### src/rtl/symmetric_fir.sv
// 12-tap even-symmetric linear-phase FIR: pre-add, multiply and sum stages are each
// registered, so a sample reaches signal_o three edges after it is taken in.
module symmetric_fir #(
    parameter int DATA_WIDTH  = 12,
    parameter int COEFF_WIDTH = 8
) (
    input  logic                                   clk_i,
    input  logic                                   rst_i,
    input  logic                                   load_i,
    input  logic signed [COEFF_WIDTH-1:0]          coef0_i,
    input  logic signed [COEFF_WIDTH-1:0]          coef1_i,
    input  logic signed [COEFF_WIDTH-1:0]          coef2_i,
    input  logic signed [COEFF_WIDTH-1:0]          coef3_i,
    input  logic signed [COEFF_WIDTH-1:0]          coef4_i,
    input  logic signed [COEFF_WIDTH-1:0]          coef5_i,
    input  logic signed [DATA_WIDTH-1:0]           signal_i,
    output logic signed [DATA_WIDTH+COEFF_WIDTH+1:0] signal_o
);

    localparam int NTAPS  = 12;
    localparam int NPAIRS = NTAPS / 2;
    localparam int PW     = DATA_WIDTH + 1;
    localparam int MW     = DATA_WIDTH + COEFF_WIDTH + 1;
    localparam int OW     = DATA_WIDTH + COEFF_WIDTH + 2;

    logic signed [COEFF_WIDTH-1:0] coef_q  [NPAIRS];
    logic signed [COEFF_WIDTH-1:0] coef_d  [NPAIRS];
    logic signed [DATA_WIDTH-1:0]  delay_q [NTAPS];
    logic signed [DATA_WIDTH-1:0]  delay_d [NTAPS];
    logic signed [PW-1:0]          pre_q   [NPAIRS];
    logic signed [PW-1:0]          pre_d   [NPAIRS];
    logic signed [MW-1:0]          prod_q  [NPAIRS];
    logic signed [MW-1:0]          prod_d  [NPAIRS];
    logic signed [OW-1:0]          sum_q;
    logic signed [OW-1:0]          sum_d;

    always_comb begin
        coef_d = coef_q;
        if (load_i) begin
            coef_d[0] = coef0_i;
            coef_d[1] = coef1_i;
            coef_d[2] = coef2_i;
            coef_d[3] = coef3_i;
            coef_d[4] = coef4_i;
            coef_d[5] = coef5_i;
        end

        delay_d[0] = signal_i;
        for (int k = 1; k < NTAPS; k++) begin
            delay_d[k] = delay_q[k-1];
        end

        // Symmetric taps share a coefficient, so fold each pair before multiplying.
        for (int k = 0; k < NPAIRS; k++) begin
            pre_d[k]  = PW'(delay_q[k]) + PW'(delay_q[NTAPS-1-k]);
            prod_d[k] = MW'(coef_q[k]) * MW'(pre_q[k]);
        end

        // Accumulating at the output width gives the modulo-2^OW wrap directly.
        sum_d = '0;
        for (int k = 0; k < NPAIRS; k++) begin
            sum_d = sum_d + OW'(prod_q[k]);
        end
    end

    always_ff @(posedge clk_i) begin
        if (rst_i) begin
            coef_q  <= '{default: '0};
            delay_q <= '{default: '0};
            pre_q   <= '{default: '0};
            prod_q  <= '{default: '0};
            sum_q   <= '0;
        end else begin
            coef_q  <= coef_d;
            delay_q <= delay_d;
            pre_q   <= pre_d;
            prod_q  <= prod_d;
            sum_q   <= sum_d;
        end
    end

    assign signal_o = sum_q;

endmodule

### config.mk
export PLATFORM = ihp-sg13g2
export DESIGN_NAME = symmetric_fir
export DESIGN_NICKNAME = d
export VERILOG_FILES = /design/src/rtl/symmetric_fir.sv
export SDC_FILE = /design/constraint.sdc
export NUM_CORES = 2
export LEC_CHECK = 0
export BUFFER_PORTS_ARGS = -buffer_cell sg13g2_buf_2
export CELL_PAD_IN_SITES_DETAIL_PLACEMENT = 1
export CELL_PAD_IN_SITES_GLOBAL_PLACEMENT = 2
export CORE_MARGIN = 22
export CORE_UTILIZATION = 44
export DETAILED_ROUTE_END_ITERATION = 7
export GPL_TIMING_DRIVEN = 0
export HOLD_SLACK_MARGIN = 0.12
export PLACE_DENSITY_LB_ADDON = 0.1
export SLEW_MARGIN = 20
export SYNTH_ARGS = -nofsm -noshare
export SYNTH_HDL_FRONTEND = slang
export SYNTH_SLANG_ARGS = --single-unit
### constraint.sdc
create_clock -name clk_i -period 5.4 [get_ports clk_i]
set_input_delay 0.54 -clock clk_i [delete_from_list [all_inputs] [get_ports clk_i]]
set_output_delay 0.54 -clock clk_i [all_outputs]
set_load 0.01 [all_outputs]
== Word level (Yosys, flattened, before mapping) ==
Index checks and enable logic that the tools add are counted.
Storage, ports and cells
  register bits: 418
  input port bits: 63
  output and inout bits: 22
  word-level logic and storage cells: 48
Operators by class
  $add $sub $neg: 11
  multiply operators: 6
Operators with widths (number)
  $mul 8x13->21: 6
  $add 22x21->22: 4
  $add 12x12->13: 6
  $add 21x21->22: 1

== Logic depth before layout (Yosys ltp) ==
  depth in word-level cells: 5
  gate-level depth with buffers: 31
  depth with buffers taken out: 23

== Least setup slack after synthesis ==
No wires, ideal clock.
  path type: register -> register
  start: register coef_q[41] in the netlist's numbering
  end: register prod_q[125] in the netlist's numbering
  library setup time: 0.136 ns
  arrival time: 3.120 ns
  required time: 5.264 ns
  setup slack: 2.144 ns
  stages on the path, launching flop included: 31
  path buffers: 7
  period minus slack after synthesis: 3.256 ns
  cell sequence: dfrbpq_1 > buf_8 > buf_8 > nand2_1 > xor2_1 > nor2b_1 > o21ai_1 > a221oi_1 > xor2_1 > or2_1 > buf_2 > a221oi_1 > nor3_1 > o21ai_1 > buf_4 > a21oi_2 > o21ai_1 > a221oi_1 > buf_4 > o21ai_1 > and4_2 > buf_8 > or2_2 > buf_8 > a21oi_2 > nand2b_2 > o21ai_1 > a22oi_1 > nand2_2 > o21ai_1 > a221oi_1
Between the ends
  word-level cells in the longest chain between the ends: 1
Ends and longest elaborated chain
  start: declaration: line 26  | logic signed [COEFF_WIDTH-1:0] coef_q [NPAIRS];
  start signal: assignment: line 74  | coef_q <= coef_d;
  $mul 8x13->21: line 56  | prod_d[k] = MW'(coef_q[k]) * MW'(pre_q[k]);
  end signal: assignment: line 77  | prod_q <= prod_d;
  end: declaration: line 32  | logic signed [MW-1:0] prod_q [NPAIRS];
No other way between the ends.
A chain may end at the register's enable or synchronous reset.

== Final worst setup path ==
  start: register coef_q[24] in the netlist's numbering
  end: register prod_q[82] in the netlist's numbering
The elaborated chain is that of the path after synthesis.

==> metrics.txt <==
global placement routability congestion=0.484; area grow syn2layout=9.92%; Setup crit end kind=register; CTS tree=done; Synth Register Bits=between 400 and 500; average wire per standard cell=roughly 30 um; clk slew on worst S/H paths=approximately 30 ps; Yosys top cell area share=a little under a quarter; most area-consuming cells after synthesis=dfrbpq_1, xnor2_1, nand2_1; Netlist Area Pre-Place=approximately 88,000 um2; share of layout cells above drive strength 1=about 6.2%; slowest stage delay, CP=around 330 ps; Max Cap Violations=0; CTS resizes=0; crit path launch type=register; nets@finish=roughly 8k; Worst EP arrival=4820 ps; pin count of the biggest net entering global routing=9; CTS Hold Bufs=0; die area=around 240,000 um2; Routed WL=233,000 um; final setup vio count=0; DRC errors left=0; slew margin rel.=68.5%; Initial DRC Count=about 2.7k; CP most frequent cell=buf_1; Clock Sinks=about 420; dominant synthesized flop cell=dfrbpq_1; first-pass iteration count of the detailed router=5; worst path buffer plus inverter count=10; Peak VDD IR=6610 uV; Yosys warnings=1; Max Transition Viols Final=0; status=complete, no violations; final hold slack=between 200 and 300 ps; Min-Delay Path Class=register to register; endpoints failing hold=0; H-tree levels=3; FF+latch area=just over 20,000 um2; Cell variety after synth=43; RSZ-0062 raised after global routing=false; initial antenna violation count=13; worst-margin pin slew=about 790 ps; placed insts=approximately 7.9k; Leak=between 6000 and 7000 nW; Worst-Skew Late Latency=about 320 ps; Total GRT Usage=around an eighth; Post-CTS Setup Inserts=0; ANT nets after route=0; Final period util=between 80% and 90%; filler instances=between 10k and 15k; power per cell area=about 89 nW/um2; # Taps=0; Final Non-Filler Cells=approximately 8k; # IOs=85; Yosys top cell by area=dfrbpq_1; Vias/cell=5.96; worst path required time=5580 ps; total gr overflow=0; clock tree buffer depth=3; Buffers on Ports=just over 80; total power=8.58 mW; final setup skew=17.7 ps; dpl hpwl=around 200,000 um; max-fanout violation count=0; crit path max fanout=8; Initial Util=~44%; Site Rows=approximately 120; Multi-input gate area=59,100 um2; Root Driver=buf_16; Die H=around 490 um; first-pass GRT wire length=~350,000 um; CTS buffer count=a little over 60; DIE WIDTH=a little under 500 um; Synth Area per Inst=~12 um2; Final Critical Period=4640 ps; vias in the first global route=slightly below 50k; Core Area=around 200,000 um2; vias=~48k; Post-Syn Instances=approximately 7.1k; slowest CP cell=xnor2_1; crit-path leading delay family=buffers and inverters; sequential fraction of the synthesis area=around 23%; setup tns final=0 ps; max frequency=between 200 and 250 MHz; critical path class=register to register
sequential cells by signal, indices dropped and copies added, names as in the netlist:
| name | count |
|---|---|
| delay_d | 132 |
| coef_q | 48 |
| delay_q | 12 |
| pre_q | 78 |
| prod_q | 126 |
| signal_o | 22 |
cells in the mapped netlist (7+ instances only):
| cell | number |
|---|---|
| mux2_1 | 22 |
| buf_16 | 11 |
| nand3b_1 | 38 |
| nand3_1 | 102 |
| nand4_1 | 57 |
| or3_1 | 14 |
| o21ai_1 | 671 |
| buf_2 | 105 |
| buf_1 | 423 |
| nand2b_1 | 279 |
| nor3_1 | 76 |
| nor2_2 | 11 |
| nor2b_1 | 254 |
| nor4_1 | 7 |
| a221oi_1 | 82 |
| nor2_1 | 776 |
| xnor2_1 | 1003 |
| a21oi_1 | 392 |
| a21o_1 | 139 |
| and2_1 | 216 |
| xor2_1 | 326 |
| buf_8 | 73 |
| and3_1 | 18 |
| nand2_2 | 25 |
| nand2_1 | 943 |
| inv_1 | 201 |
| dfrbpq_1 | 418 |
| a22oi_1 | 162 |
| a21oi_2 | 19 |
| or2_1 | 169 |
| buf_4 | 80 |
power breakdown:
group	switching [mW]	internal (mW)
sequential	0.0415	4.34
clock	1.03	1.75
combinational	0.878	0.537
cell type report:
class / count / area share (%)
clock inverter: 2 / 0.0187
clock buffer: 65 / 3.04
timing repair buffer: 355 / 2.81
antenna: 4 / 0.0225
sequential: 418 / 21.1
inverter: 206 / 1.17
buffer: 692 / 7.65
tie: 418 / 3.13
multi-input combinational: 5824 / 61.0
metal layers:
layer   global-route usage [%]  routed length (um)  part of all wire [%]
Metal2                    30.8              126000                    54
Metal3                    18.7               98500                    42
Metal4                   0.259                8190                   3.5
Metal5                       0                  86                 0.037
worst paths after layout:
kind / slack [ps] / cells after the start / endpoint / from
max: 760 / 28 / prod_q[82] / coef_q[24]
min: 300 / 1 / delay_d[30] / delay_d[42]
max reg2reg: 760 / 28 / prod_q[82] / coef_q[24]
min reg2reg: 300 / 1 / delay_d[30] / delay_d[42]
cell families (layout without fill, tap and decap cells):
| family | Yosys count | in the layout | share of synthesized area, % |
|---|---|---|---|
| AND/OR/NAND/NOR | 3007 | 3007 | 28.1 |
| AO/OA/AOI/OAI | 1466 | 1466 | 16.6 |
| other | 1 | 422 | 0.00824 |
| XOR/XNOR | 1329 | 1329 | 21.9 |
| multiplexers | 22 | 22 | 0.453 |
| flip-flops | 418 | 418 | 23.2 |
| buffers and inverters | 898 | 1320 | 9.69 |
per-stage QoR:
stage	utilization (%)	cell area, um2	worst slack, ps
after floorplan	-	91100	2140
after global placement	46.0	91900	1310
after detailed placement	47.0	93800	805
after CTS	48.5	96800	755
after global routing	48.5	96800	343
final	48.5	96800	761
placed cells by master (no fill, tap or decap), types with 102 or more instances in the layout:
master    count
or2_1       169
nand2_1     943
and2_1      216
a21o_1      139
buf_2       187
nand2b_1    279
buf_1       696
o21ai_1     671
xor2_1      326
a21oi_1     392
nor2_1      776
dfrbpq_1    418
inv_1       201
nor2b_1     254
tiehi       418
xnor2_1    1003
a22oi_1     162
nand3_1     102
Power figures use the tool's default switching activity.
